File: src/rtl/fifo_wr_arbiter_pkg.sv
// Shared state type and sizing helpers for the FIFO write arbiter.
package fifo_arb_pkg;

    typedef enum logic {IDLE = 1'b0, BURST = 1'b1} state_t;

    localparam int NUM_REQ_DEF   = 4;
    localparam int MAX_BURST_DEF = 8;
    localparam int ID_W          = $clog2(NUM_REQ_DEF);
    localparam int BEAT_W        = $clog2(MAX_BURST_DEF + 1);

    // Index width that never collapses to zero bits.
    function automatic int idx_w(input int n);
        return (n > 1) ? $clog2(n) : 1;
    endfunction

endpackage

File: src/rtl/fifo_wr_arbiter_rr_pick.sv
// Combinational round-robin picker: first set request strictly after i_ptr, with wrap.
module rr_pick import fifo_arb_pkg::*; #(
    parameter int NUM_REQ = 4,
    parameter int ID_BITS = idx_w(NUM_REQ)
) (
    input  logic [NUM_REQ-1:0] i_req,
    input  logic [ID_BITS-1:0] i_ptr,
    output logic [ID_BITS-1:0] o_winner,
    output logic               o_any
);

    logic [ID_BITS-1:0] w_idx;

    always_comb begin
        o_winner = '0;
        o_any    = 1'b0;
        w_idx    = '0;
        for (int k = 1; k <= NUM_REQ; k++) begin
            w_idx = ID_BITS'((int'(i_ptr) + k) % NUM_REQ);
            if (!o_any && i_req[w_idx]) begin
                o_any    = 1'b1;
                o_winner = w_idx;
            end
        end
    end

endmodule

File: src/rtl/fifo_wr_arbiter.sv
// Round-robin burst arbiter sharing one FIFO write port among NUM_REQ producers,
// with a registered write stage and headroom-based throttling.
module fifo_wr_arbiter import fifo_arb_pkg::*; #(
    parameter int NUM_REQ   = NUM_REQ_DEF,
    parameter int DATA_W    = 8,
    parameter int DEPTH     = 64,
    parameter int CNT_W     = 8,
    parameter int MAX_BURST = MAX_BURST_DEF,
    parameter int MARGIN    = 4
) (
    input  logic                        clk,
    input  logic                        rst,
    input  logic [NUM_REQ-1:0]          req_valid,
    input  logic [NUM_REQ*DATA_W-1:0]   req_data,
    input  logic [NUM_REQ-1:0]          req_last,
    output logic [NUM_REQ-1:0]          req_ready,
    input  logic                        fifo_full,
    input  logic [CNT_W-1:0]            fifo_count,
    output logic                        fifo_wr_en,
    output logic [DATA_W-1:0]           fifo_din,
    output logic                        grant_valid,
    output logic [idx_w(NUM_REQ)-1:0]   grant_id
);

    localparam int                GID_W       = idx_w(NUM_REQ);
    localparam int                BCNT_W      = idx_w(MAX_BURST + 1);
    localparam logic [CNT_W-1:0]  SPACE_LIMIT = CNT_W'(DEPTH - MARGIN);
    localparam logic [BCNT_W-1:0] BURST_LAST  = BCNT_W'(MAX_BURST);
    localparam logic [GID_W-1:0]  PTR_INIT    = GID_W'(NUM_REQ - 1);

    state_t              r_state, w_state_nxt;
    logic [GID_W-1:0]    r_grant_id, w_grant_id_nxt;
    logic [GID_W-1:0]    r_rr_ptr, w_rr_ptr_nxt;
    logic [GID_W-1:0]    w_winner;
    logic [BCNT_W-1:0]   r_beat_cnt, w_beat_cnt_nxt, w_beat_cnt_inc;
    logic                w_any, w_space, w_gvalid, w_glast, w_accept;
    logic [DATA_W-1:0]   w_gdata;
    logic                r_wr_en;
    logic [DATA_W-1:0]   r_din;

    rr_pick #(
        .NUM_REQ (NUM_REQ),
        .ID_BITS (GID_W)
    ) u_pick (
        .i_req    (req_valid),
        .i_ptr    (r_rr_ptr),
        .o_winner (w_winner),
        .o_any    (w_any)
    );

    // Either a full flag or too little headroom blocks acceptance.
    assign w_space        = !fifo_full && (fifo_count <= SPACE_LIMIT);
    assign w_gvalid       = req_valid[r_grant_id];
    assign w_glast        = req_last[r_grant_id];
    assign w_accept       = (r_state == BURST) && w_gvalid && w_space;
    assign w_beat_cnt_inc = r_beat_cnt + BCNT_W'(1);

    always_comb begin
        w_gdata = '0;
        for (int i = 0; i < NUM_REQ; i++) begin
            if (r_grant_id == GID_W'(i)) w_gdata = req_data[i*DATA_W +: DATA_W];
        end
    end

    always_comb begin
        req_ready = '0;
        if (r_state == BURST) req_ready[r_grant_id] = w_space;
    end

    always_comb begin
        w_state_nxt    = r_state;
        w_grant_id_nxt = r_grant_id;
        w_rr_ptr_nxt   = r_rr_ptr;
        w_beat_cnt_nxt = r_beat_cnt;
        case (r_state)
            IDLE: begin
                if (w_any) begin
                    w_state_nxt    = BURST;
                    w_grant_id_nxt = w_winner;
                    w_rr_ptr_nxt   = w_winner;
                    w_beat_cnt_nxt = '0;
                end
            end
            BURST: begin
                // A producer stall releases the grant; a space stall does not.
                if (!w_gvalid) begin
                    w_state_nxt = IDLE;
                end else if (w_space) begin
                    w_beat_cnt_nxt = w_beat_cnt_inc;
                    if (w_glast || (w_beat_cnt_inc == BURST_LAST)) w_state_nxt = IDLE;
                end
            end
            default: w_state_nxt = IDLE;
        endcase
    end

    always_ff @(posedge clk or posedge rst) begin
        if (rst) begin
            r_state    <= IDLE;
            r_grant_id <= '0;
            r_rr_ptr   <= PTR_INIT;
            r_beat_cnt <= '0;
            r_wr_en    <= 1'b0;
            r_din      <= '0;
        end else begin
            r_state    <= w_state_nxt;
            r_grant_id <= w_grant_id_nxt;
            r_rr_ptr   <= w_rr_ptr_nxt;
            r_beat_cnt <= w_beat_cnt_nxt;
            r_wr_en    <= w_accept;
            if (w_accept) r_din <= w_gdata;
        end
    end

    assign fifo_wr_en  = r_wr_en;
    assign fifo_din    = r_din;
    assign grant_valid = (r_state == BURST);
    assign grant_id    = r_grant_id;

endmodule

File: config.mk
export PLATFORM = ihp-sg13g2
export DESIGN_NAME = fifo_wr_arbiter
export DESIGN_NICKNAME = d
export VERILOG_FILES = /design/src/rtl/fifo_wr_arbiter_pkg.sv /design/src/rtl/fifo_wr_arbiter_rr_pick.sv /design/src/rtl/fifo_wr_arbiter.sv
export SDC_FILE = /design/constraint.sdc
export NUM_CORES = 1
export LEC_CHECK = 0
export BUFFER_PORTS_ARGS = -buffer_cell sg13g2_buf_2
export CORE_MARGIN = 22
export CORE_UTILIZATION = 35
export CTS_BUF_LIST = sg13g2_buf_8 sg13g2_buf_16
export DETAILED_ROUTE_END_ITERATION = 16
export SLEW_MARGIN = 10
export SYNTH_ARGS = -nofsm -noshare
export SYNTH_HDL_FRONTEND = slang
export SYNTH_SLANG_ARGS = --single-unit
File: constraint.sdc
create_clock -name clk -period 1.53 [get_ports clk]
set_clock_uncertainty 0.1 [all_clocks]
set_input_delay 0.2295 -clock clk [delete_from_list [all_inputs] [get_ports clk]]
set_output_delay 0.2295 -clock clk [all_outputs]
set_load 0.1 [all_outputs]
File: ihp-sg13g2_excerpts/config.mk
# From ihp-sg13g2/config.mk (excerpt)
# The design's config.mk overrides what is set with ?=.
export DONT_USE_CELLS += \
sg13g2_lgcp_1 \
sg13g2_sighold \
sg13g2_slgcp_1 \
sg13g2_dfrbp_2
export IO_PLACER_V ?= Metal2
export IO_PLACER_H ?= Metal3
export CORE_MARGIN ?= 17.5
export PLACE_DENSITY ?= 0.65
export MIN_ROUTING_LAYER    ?= Metal2
export MAX_ROUTING_LAYER    ?= Metal5
File: ihp-sg13g2_excerpts/tech.lef
# From ihp-sg13g2/lef/sg13g2_tech.lef (excerpt)
LAYER Metal2
  TYPE ROUTING ;
  DIRECTION VERTICAL ;
  PITCH 0.48 ;
  WIDTH 0.20 ;
END Metal2
LAYER Metal3
  TYPE ROUTING ;
  DIRECTION HORIZONTAL ;
  PITCH 0.42 ;
  WIDTH 0.20 ;
END Metal3
LAYER Metal4
  TYPE ROUTING ;
  DIRECTION VERTICAL ;
  PITCH 0.48 ;
  WIDTH 0.20 ;
END Metal4
LAYER Metal5
  TYPE ROUTING ;
  DIRECTION HORIZONTAL ;
  PITCH 0.42 ;
  WIDTH 0.20 ;
END Metal5
# From ihp-sg13g2/lef/sg13g2_stdcell.lef (excerpt)
SITE CoreSite
  CLASS CORE ;
  SIZE 0.48 BY 3.78 ;
END CoreSite
File: ihp-sg13g2_excerpts/setRC.tcl
# From ihp-sg13g2/setRC.tcl (excerpt)
# kohm/um and pF/um, for estimates until the routed wires are extracted.
set_layer_rc -layer Metal2 -resistance 2.53519E-03 -capacitance 1.69121E-04
set_layer_rc -layer Metal3 -resistance 1.54329E-03 -capacitance 1.82832E-04
set_layer_rc -layer Metal4 -resistance 6.31424E-04 -capacitance 1.66454E-04
set_layer_rc -layer Metal5 -resistance 6.84051E-04 -capacitance 8.57431E-05
set_wire_rc -signal -resistance 2.07259E-03 -capacitance 1.73072E-04
set_wire_rc -clock -resistance 2.48603E-03 -capacitance 1.44812E-04
File: ihp-sg13g2_excerpts/cells.lib
/* Excerpt of the cell library that the flow read, with its values unchanged. It holds, for a
   selection of cell families, the type with the most total area after synthesis. It also covers
   part of the worst setup path after layout. Some of that path's arcs have their delay table, in
   full. Other cells, attributes and tables are omitted. */
/* ihp-sg13g2/lib/sg13g2_stdcell_typ_1p20V_25C.lib */
library (sg13g2_stdcell_typ_1p20V_25C) {
  delay_model : table_lookup;
  capacitive_load_unit (1,pf);
  leakage_power_unit : "1pW";
  time_unit : "1ns";
  voltage_unit : "1V";
  nom_temperature : 25;
  nom_voltage : 1.2;
  operating_conditions (sg13g2_stdcell_typ_1p20V_25C) {
    process : 1;
    temperature : 25;
    voltage : 1.2;
  }
  lu_table_template (TIMING_DELAY_7x7ds1) {
    variable_1 : input_net_transition;
    variable_2 : total_output_net_capacitance;
  }
  cell (sg13g2_a21oi_1) {
    area : 9.072;
    cell_leakage_power : 114.477;
    pin (Y) {
      direction : "output";
      function : "!((A1*A2)+B1)";
    }
    pin (A1) {
      direction : "input";
      capacitance : 0.00301392;
    }
    pin (A2) {
      direction : "input";
      capacitance : 0.00304949;
    }
    pin (B1) {
      direction : "input";
      capacitance : 0.00287829;
    }
  }
  cell (sg13g2_buf_2) {
    area : 9.072;
    pin (X) {
      direction : "output";
      function : "A";
      timing () {
        related_pin : "A";
        timing_sense : positive_unate;
        timing_type : combinational;
        cell_rise (TIMING_DELAY_7x7ds1) {
          index_1 ("0.0186, 0.0966, 0.174, 0.3294, 0.6408, 1.263, 2.5074");
          index_2 ("0.001, 0.0468, 0.078, 0.1296, 0.216, 0.36, 0.6");
          values ( \
            "0.0560683, 0.126202, 0.169967, 0.241918, 0.362315, 0.562233, 0.895548", \
            "0.0935084, 0.164723, 0.20844, 0.280341, 0.400506, 0.601202, 0.934418", \
            "0.117733, 0.190429, 0.234213, 0.306203, 0.42641, 0.626761, 0.960431", \
            "0.152792, 0.229717, 0.272788, 0.344359, 0.46425, 0.664215, 0.997503", \
            "0.200937, 0.287749, 0.330368, 0.401223, 0.520785, 0.719891, 1.05289", \
            "0.26609, 0.368462, 0.411913, 0.48229, 0.601108, 0.800279, 1.13212", \
            "0.354724, 0.48041, 0.528316, 0.600564, 0.719995, 0.917843, 1.24889" \
          );
        }
      }
    }
    pin (A) {
      direction : "input";
      capacitance : 0.00261926;
    }
  }
  cell (sg13g2_dfrbpq_1) {
    area : 48.9888;
    cell_leakage_power : 510.516;
    pin (Q) {
      direction : "output";
      function : "IQ";
    }
    pin (CLK) {
      direction : "input";
      capacitance : 0.00276968;
    }
    pin (D) {
      direction : "input";
      capacitance : 0.00141962;
    }
    pin (RESET_B) {
      direction : "input";
      capacitance : 0.00508666;
    }
    ff (IQ,IQN) {
      clear : "RESET_B'";
      clocked_on : "CLK";
      next_state : "D";
    }
  }
  cell (sg13g2_mux4_1) {
    area : 38.1024;
    cell_leakage_power : 464.975;
    pin (X) {
      direction : "output";
      function : "(A0*(!S0*!S1))+(A1*(S0*!S1))+(A2*(!S0*S1))+(A3*(S0*S1))";
    }
    pin (A0) {
      direction : "input";
      capacitance : 0.0027824;
    }
    pin (A1) {
      direction : "input";
      capacitance : 0.00275974;
    }
    pin (A2) {
      direction : "input";
      capacitance : 0.00278105;
    }
    pin (A3) {
      direction : "input";
      capacitance : 0.00284281;
    }
    pin (S0) {
      direction : "input";
      capacitance : 0.00824878;
    }
    pin (S1) {
      direction : "input";
      capacitance : 0.00501805;
    }
  }
  cell (sg13g2_nor3_2) {
    area : 16.3296;
    pin (Y) {
      direction : "output";
      function : "!(A+B+C)";
      timing () {
        related_pin : "B";
        timing_sense : negative_unate;
        timing_type : combinational;
        cell_rise (TIMING_DELAY_7x7ds1) {
          index_1 ("0.0186, 0.0966, 0.174, 0.3294, 0.6408, 1.263, 2.5074");
          index_2 ("0.001, 0.0468, 0.078, 0.1296, 0.216, 0.36, 0.6");
          values ( \
            "0.0646975, 0.269395, 0.406645, 0.633352, 1.01275, 1.64505, 2.69874", \
            "0.0892436, 0.298488, 0.43628, 0.663492, 1.04352, 1.67575, 2.72967", \
            "0.103805, 0.324675, 0.46273, 0.689967, 1.07028, 1.70316, 2.75697", \
            "0.121817, 0.374676, 0.516109, 0.744561, 1.12484, 1.75806, 2.81241", \
            "0.144463, 0.459076, 0.61494, 0.853322, 1.23753, 1.87139, 2.92623", \
            "0.178861, 0.584793, 0.771326, 1.04058, 1.44919, 2.09473, 3.1501", \
            "0.233236, 0.762208, 1.00207, 1.33103, 1.8054, 2.50736, 3.5984" \
          );
        }
      }
    }
    pin (A) {
      direction : "input";
      capacitance : 0.00575969;
    }
    pin (B) {
      direction : "input";
      capacitance : 0.0057518;
    }
    pin (C) {
      direction : "input";
      capacitance : 0.00557185;
    }
  }
  cell (sg13g2_o21ai_1) {
    area : 9.072;
    cell_leakage_power : 126.64;
    pin (Y) {
      direction : "output";
      function : "!((A1+A2)*B1)";
    }
    pin (A1) {
      direction : "input";
      capacitance : 0.00337155;
    }
    pin (A2) {
      direction : "input";
      capacitance : 0.0033406;
    }
    pin (B1) {
      direction : "input";
      capacitance : 0.00320963;
    }
  }
  cell (sg13g2_or3_1) {
    area : 12.7008;
    pin (X) {
      direction : "output";
      function : "(A+B+C)";
      timing () {
        related_pin : "A";
        timing_sense : positive_unate;
        timing_type : combinational;
        cell_fall (TIMING_DELAY_7x7ds1) {
          index_1 ("0.0186, 0.0966, 0.174, 0.3294, 0.6408, 1.263, 2.5074");
          index_2 ("0.001, 0.0234, 0.039, 0.0648, 0.108, 0.18, 0.3");
          values ( \
            "0.132965, 0.207909, 0.245782, 0.305111, 0.401713, 0.561634, 0.828192", \
            "0.159973, 0.235072, 0.273302, 0.332383, 0.429097, 0.589222, 0.855583", \
            "0.178827, 0.255109, 0.293378, 0.352727, 0.449475, 0.60967, 0.876495", \
            "0.206622, 0.286128, 0.324857, 0.384753, 0.481679, 0.642128, 0.908467", \
            "0.24427, 0.330144, 0.37013, 0.430836, 0.528326, 0.689079, 0.955634", \
            "0.289258, 0.387902, 0.430569, 0.492616, 0.591322, 0.751431, 1.01868", \
            "0.342983, 0.462711, 0.511699, 0.57969, 0.682165, 0.843963, 1.11106" \
          );
        }
      }
    }
    pin (A) {
      direction : "input";
      capacitance : 0.00259423;
    }
    pin (B) {
      direction : "input";
      capacitance : 0.00252763;
    }
    pin (C) {
      direction : "input";
      capacitance : 0.00240308;
    }
  }
}
Word-level counts from Yosys, hierarchy flattened
Cells that the tools add are included.
- bits in registers: 18
- bits of input ports: 51
- output and inout port bits: 16
- logic and storage cells: 78
- add/subtract/negate cells: 5
- magnitude comparators: 7
- equal/unequal tests: 7
- multiplexer cells: 36
- bitwise logic cells: 2
- reductions and logical operators: 15
- operators with widths (operator ; number):
    $mux 8 ; 4
    $mux 4 ; 4
    $lt 2x3->1 const B ; 5
    $mux 1 ; 15
    $bmux 1 s2 ; 6
    $le 8x6->1 const B ; 1
    $mux 2 ; 4
    $pmux 4 s2 ; 1
    $logic_and 1x1->1 ; 7
    $ne 2x1->1 const B ; 3
    $add 2x1->2 const B ; 2
    $add 2x2->2 const B ; 2
    $add 4x1->4 const B ; 1
    $and 4x4->4 ; 1
    $eq 2x2->1 const B ; 2
    $eq 4x4->1 const B ; 1
    $logic_not 1->1 ; 4
    $reduce_and 3->1 ; 1
    $demux 1 s2 ; 1
    $eq 2x1->1 const B ; 1
    $ge 2x1->1 const B ; 1
    $logic_not 2->1 ; 1
    $pmux 1 s2 ; 1
    $reduce_and 2->1 ; 1
    other kinds (2) ; 2

Logic depth before layout (Yosys ltp)
- word-level depth: 15
- gate-level depth with buffers: 7

By module
From an unflattened synthesis, not the netlist that was laid out.
- cells, all modules: 101
- area, all modules: 2072.0 µm²
- by module, submodules not included (module ; times used ; cells an instance ; area each (µm²)):
    fifo_wr_arbiter ; 1 ; 86 ; 1923.3
    rr_pick ; 1 ; 15 ; 148.7

Least setup slack after synthesis
No wires, ideal clock.
- kind: reg-to-output
- from: register r_grant_id[0], in the netlist grant_id[0]
- to: output port req_ready[1]
- data arrival time: 1.950 ns
- required time: 1.201 ns
- slack: -0.749 ns
- stages on the path, launching flop included: 5
- path buffers: 2
- cell sequence: dfrbpq_1 -> buf_16 -> buf_1 -> inv_1 -> nor3_1
- word-level cells in the longest chain between the ends: 6
- elaborated cells between the ends (all ways): 7
- those cells by class: order compare: 2; mux: 3; bitwise: 1; reduce/logical: 1
- RTL lines (what ; line ; text):
    start: declaration ; fifo_wr_arbiter.sv:32 ; logic [GID_W-1:0] r_grant_id, w_grant_id_nxt;
    start signal: assignment ; fifo_wr_arbiter.sv:107 ; r_grant_id <= w_grant_id_nxt;
    $lt 2x3->1 (not written as such) / $ge 2x1->1 (equally long branches) ; fifo_wr_arbiter.sv:67 ; if (r_state == BURST) req_ready[r_grant_id] = w_space;
    $logic_and 1x1->1 (not written as such) ; fifo_wr_arbiter.sv:67 ;
    $mux 1 (not written as such) ; fifo_wr_arbiter.sv:67 ;
    $demux 1 s2 (*) ; fifo_wr_arbiter.sv:67 ;
    $and 4x4->4 (no line) (*) ; n/a ;
    $mux 4 (*) ; fifo_wr_arbiter.sv:67 ;
    end: declaration ; fifo_wr_arbiter.sv:16 ; output logic [NUM_REQ-1:0] req_ready,
Every way passes the cells marked *; elsewhere a longest branch is shown, timed or not.

Final worst setup path
- from: input port fifo_count[6]
- to: output port req_ready[1]
- word-level cells in the longest chain between the ends: 4
- RTL lines (what ; line ; text):
    start: declaration ; fifo_wr_arbiter.sv:18 ; input logic [CNT_W-1:0] fifo_count,
    $le 8x6->1 ; fifo_wr_arbiter.sv:52 ; assign w_space = !fifo_full && (fifo_count <= SPACE_LIMIT);
    $logic_and 1x1->1 ; fifo_wr_arbiter.sv:52 ;
    $and 4x4->4 (no line) ; n/a ;
    $mux 4 ; fifo_wr_arbiter.sv:67 ;
No other way between the ends.

Use of the excerpt's cells after synthesis
- instances and area (cell type ; number ; area (µm²)):
    dfrbpq_1 ; 18 ; 881.8
    mux4_1 ; 10 ; 381.0
    o21ai_1 ; 8 ; 72.6
    a21oi_1 ; 7 ; 63.5
    or3_1 ; 1 ; 12.7
    buf_2 ; 1 ; 9.1
    other types (20) ; 56 ; 624.1
    total ; 101 ; 2044.8

Worst setup path after layout, arc by arc
Extracted parasitics: loads include the wires, and delays are computed at the effective capacitance, not at the whole load.
- kind: input-to-output
- arrival at the input port: 0.2295 ns
- arcs (cell type ; arc ; edge in and out ; input wire delay (ns) ; input slew (ns) ; fanout ; load (pF) ; arc delay (ns)):
    buf_2 ; A -> X ; fall -> fall ; 0.0001 ; 0.0001 ; 1 ; 0.0034 ; 0.0556
    or3_1 ; A -> X ; fall -> fall ; 0.0000 ; 0.0184 ; 1 ; 0.0060 ; 0.1498
    a21oi_2 ; B1 -> Y ; fall -> rise ; 0.0000 ; 0.0419 ; 3 ; 0.0120 ; 0.0815
    nand2_1 ; B -> Y ; rise -> fall ; 0.0001 ; 0.0757 ; 4 ; 0.0268 ; 0.1691
    nor3_2 ; B -> Y ; fall -> rise ; 0.0003 ; 0.1600 ; 1 ; 0.0062 ; 0.1262
    buf_2 ; A -> X ; rise -> rise ; 0.0001 ; 0.0887 ; 1 ; 0.1070 ; 0.2431
- data arrival time: 1.0580 ns
- required time: 1.2005 ns
- slack: 0.1425 ns

==> results.md <==
* Final Hold Viols at 0
* GR Util Metal4 at 0%
* Setup Fix Bufs, Post-CTS at 0
* Crit path required time at 1200 ps
* Ant diodes at 0
* Initial antenna violation count at 0
* Relative slew margins at 90.6%
* Drt initial violations at 27
* Max-Cap Viols at 0
* CTS Root Cell: buf_8
* Port-buffer cells at 66
* First-pass GRT wire length at approximately 7800 um
* Crit path max-delay family: simple AND/OR/NAND/NOR gates
* Worst path max stage delay at 240 ps
* Metal3 GRT Util at between 7 and 8%
* Vias at between 1,000 and 1,500
* Placer Congestion at 0.582
* CP max-delay cell: buf_2
* Crit. End Element: primary output
* Synth area leader: dfrbpq_1
* Synth area leaders: dfrbpq_1 43%, mux4_1 19%, mux2_1 8.0%
* Metal2 GRT Util at 13.3%
* Vias/cell at 5.74
* Average wire per standard cell at 30.3 um
* HP Class: flip-flop to flip-flop
* H-tree depth at 2
* CTS sink cnt at 18
* Power Density at ~960 nW/um^2
* Setup_tns at 0 ps
* N_taps at 0
* Crit path top cell by count: buf_2
* Core Util, Final at 48.2%
* Area share of xor/xnor cells in the synthesized design at 0%
* Grt peak-use layer: Metal2
* Die area at ~15,000 um^2
* Max clock buf depth at 2
* Post-synthesis mux area share at 26.6%
* RSZ-0062 raised after global routing: false
* Routed length on Metal3 at 2420 um
* Synth Net Count at 152
* LEAKAGE at 203 nW
* Main combinational cell family by area after synthesis: multiplexers
* Status: complete, no violations
* Worst-Margin Slew at 236 ps
* Compound-Gate Fraction of Synth Area at 10.4%
* Post-synthesis sequential area ratio at 43.1%
* Core area at 5770 um^2
* CP bufs+invs at 2
* Largest net degree at the start of global routing at 9
* CTS resizes at 0
* Hold Buf Count CTS at 0
* Fmax at a little over 700 MHz
* Worst setup SP type: input pin
* Reg clk slew, reported paths at roughly 20 ps
* DRT Metal2 WL at approximately 3000 um
* Hpwl dp at 4520 um
* Top cell type's share of synthesized area at 43.1%
* Die height at 120 um
* Mapped Cells at roughly 100
* Routed Antenna Nets at 0
* Simple-gate share of the synthesized area at 12.8%
* TritonCTS Buffers at 5
* Min Tclk post-route at 1390 ps
* Gr ovfl total at 0
* Max-fanout violation count at 0
* Rows at 20
* DP Cell Count at 170
* Setup Viol. Count Final at 0
* Vias in the first global route at roughly 1,100
* Horiz. Die Dim at around 120 um
* Worst EP arrival at 1060 ps
* Synth Register Bits at 18
* DRC at 0
* Gr usage total at 5.07%
* Multi-input logic area at 1050 um^2
* Fin. max-slew vios at 0
* Final period util at 90.7%
* Worst IR Drop VDD at 3.19 mV
* Syn Area/Cell at 20.2 um^2
* Warnings, synthesis at 1
* Total wire length at about 5400 um
* FILL cells at 349
* Worst skew pair latency at between 100 and 150 ps
* CTS tree: built
* Worst Setup Path Type: input pin to primary output
* Final std cells w/o fill at 178
* CP max FO at 4
* Fin nets at between 200 and 250
* Starting density of the core at 35.4%
* Area Overhead vs Synth at 35.9%
* Sequential cell area at slightly below 900 um^2
* Top Ports at 67
* DR pass1 iterations at 3
* Synthesized cell area at ~2000 um^2
* Metal4 Routed Length at 42 um
* Crit-path cells: buf_2 -> or3_1 -> a21oi_2 -> nand2_1 -> nor3_2 -> buf_2
* Synth unique cells at 26
* Share of layout cells above drive strength 1 at 45.5%
==> metrics by stage <==
stage	hold WS, ps	setup WS [ps]	instance area, um^2	power, W
4_1_cts	210	142	2780	0.00267
3_3_place_gp	193	183	2650	0.00228
6_report	208	143	2780	0.00266
5_1_grt	225	114	2780	0.00276
3_5_place_dp	202	141	2650	0.00228
2_1_floorplan	180	1.01	2100	0.00209
==> final cells by class <==
class / instances / share of cell area [%]
sequential: 18 / 31.9
clock buffer: 5 / 4.24
multi-input combinational: 69 / 37.7
inverter: 8 / 1.63
clock inverter: 3 / 0.587
timing repair buffer: 75 / 24.0
==> sequential cells by signal, summed over array words and instances (netlist names) <==
register	flops
fifo_din	8
r_rr_ptr	2
grant_id	2
fifo_wr_en	1
r_beat_cnt	4
grant_valid	1
==> metal layers <==
layer   vias to the layer above  part of all wire (%)
Metal1                      554                     -
Metal2                      454                    54
Metal3                       13                    45
Metal4                        0                  0.78
Metal5                        -                     0
==> where the power goes <==
group / switching (W) / internal [W]
Clock: 0.000131 / 0.000246
Combinational: 0.000793 / 0.000486
Sequential: 0.000112 / 0.000890
==> worst min-delay path, cell delays in order, from the launching register on <==
cell,delay [ps]
dfrbpq_1,180
nand3_1,40
nand2_1,50
==> kinds of logic after synthesis <==
family          Yosys count
mux                      19
compound gates           21
flops                    18
buf+inv                  14
simple gates             29
==> path summary, 6_finish.rpt <==
check,slack (ps),to,cells after the start,start
min,210,r_beat_cnt[3]$_DFFE_PP0P_,2,r_beat_cnt[3]$_DFFE_PP0P_
min reg2reg,210,r_beat_cnt[3]$_DFFE_PP0P_,2,r_beat_cnt[3]$_DFFE_PP0P_
max reg2reg,290,fifo_din[7]$_DFFE_PP0P_,5,grant_id[0]$_DFFE_PP0P_
min in group asynchronous,250,fifo_din[6]$_DFFE_PP0P_,2,rst
max,140,req_ready[1],6,fifo_count[6]
max in group asynchronous,780,fifo_din[0]$_DFFE_PP0P_,3,rst
==> cell usage after synthesis, drive strengths merged <==
cell,n
dfrbpq,18
mux2,9
nand3,4
and2,3
nor2b,1
nand2,6
inv,8
a21oi,8
and4,1
mux4,10
nor3,6
buf,6
nand4,1
nand3b,1
nand2b,1
a22oi,1
a21o,4
or3,1
or2,1
o21ai,8
nor2,3
==> placed cells by master (no fill, tap or decap), drive strengths merged <==
cell type and instances:
a21o 4, buf 80, dfrbpq 18, or3 1
or2 1, nor2b 1, nand3 4, nor2 3
mux2 9, nor3 6, o21ai 8, nand2b 1
mux4 10, nand2 6, nand4 1, and4 1
a21oi 8, and2 3, inv 11, nand3b 1
a22oi 1
(Power assumes the default switching activity.)
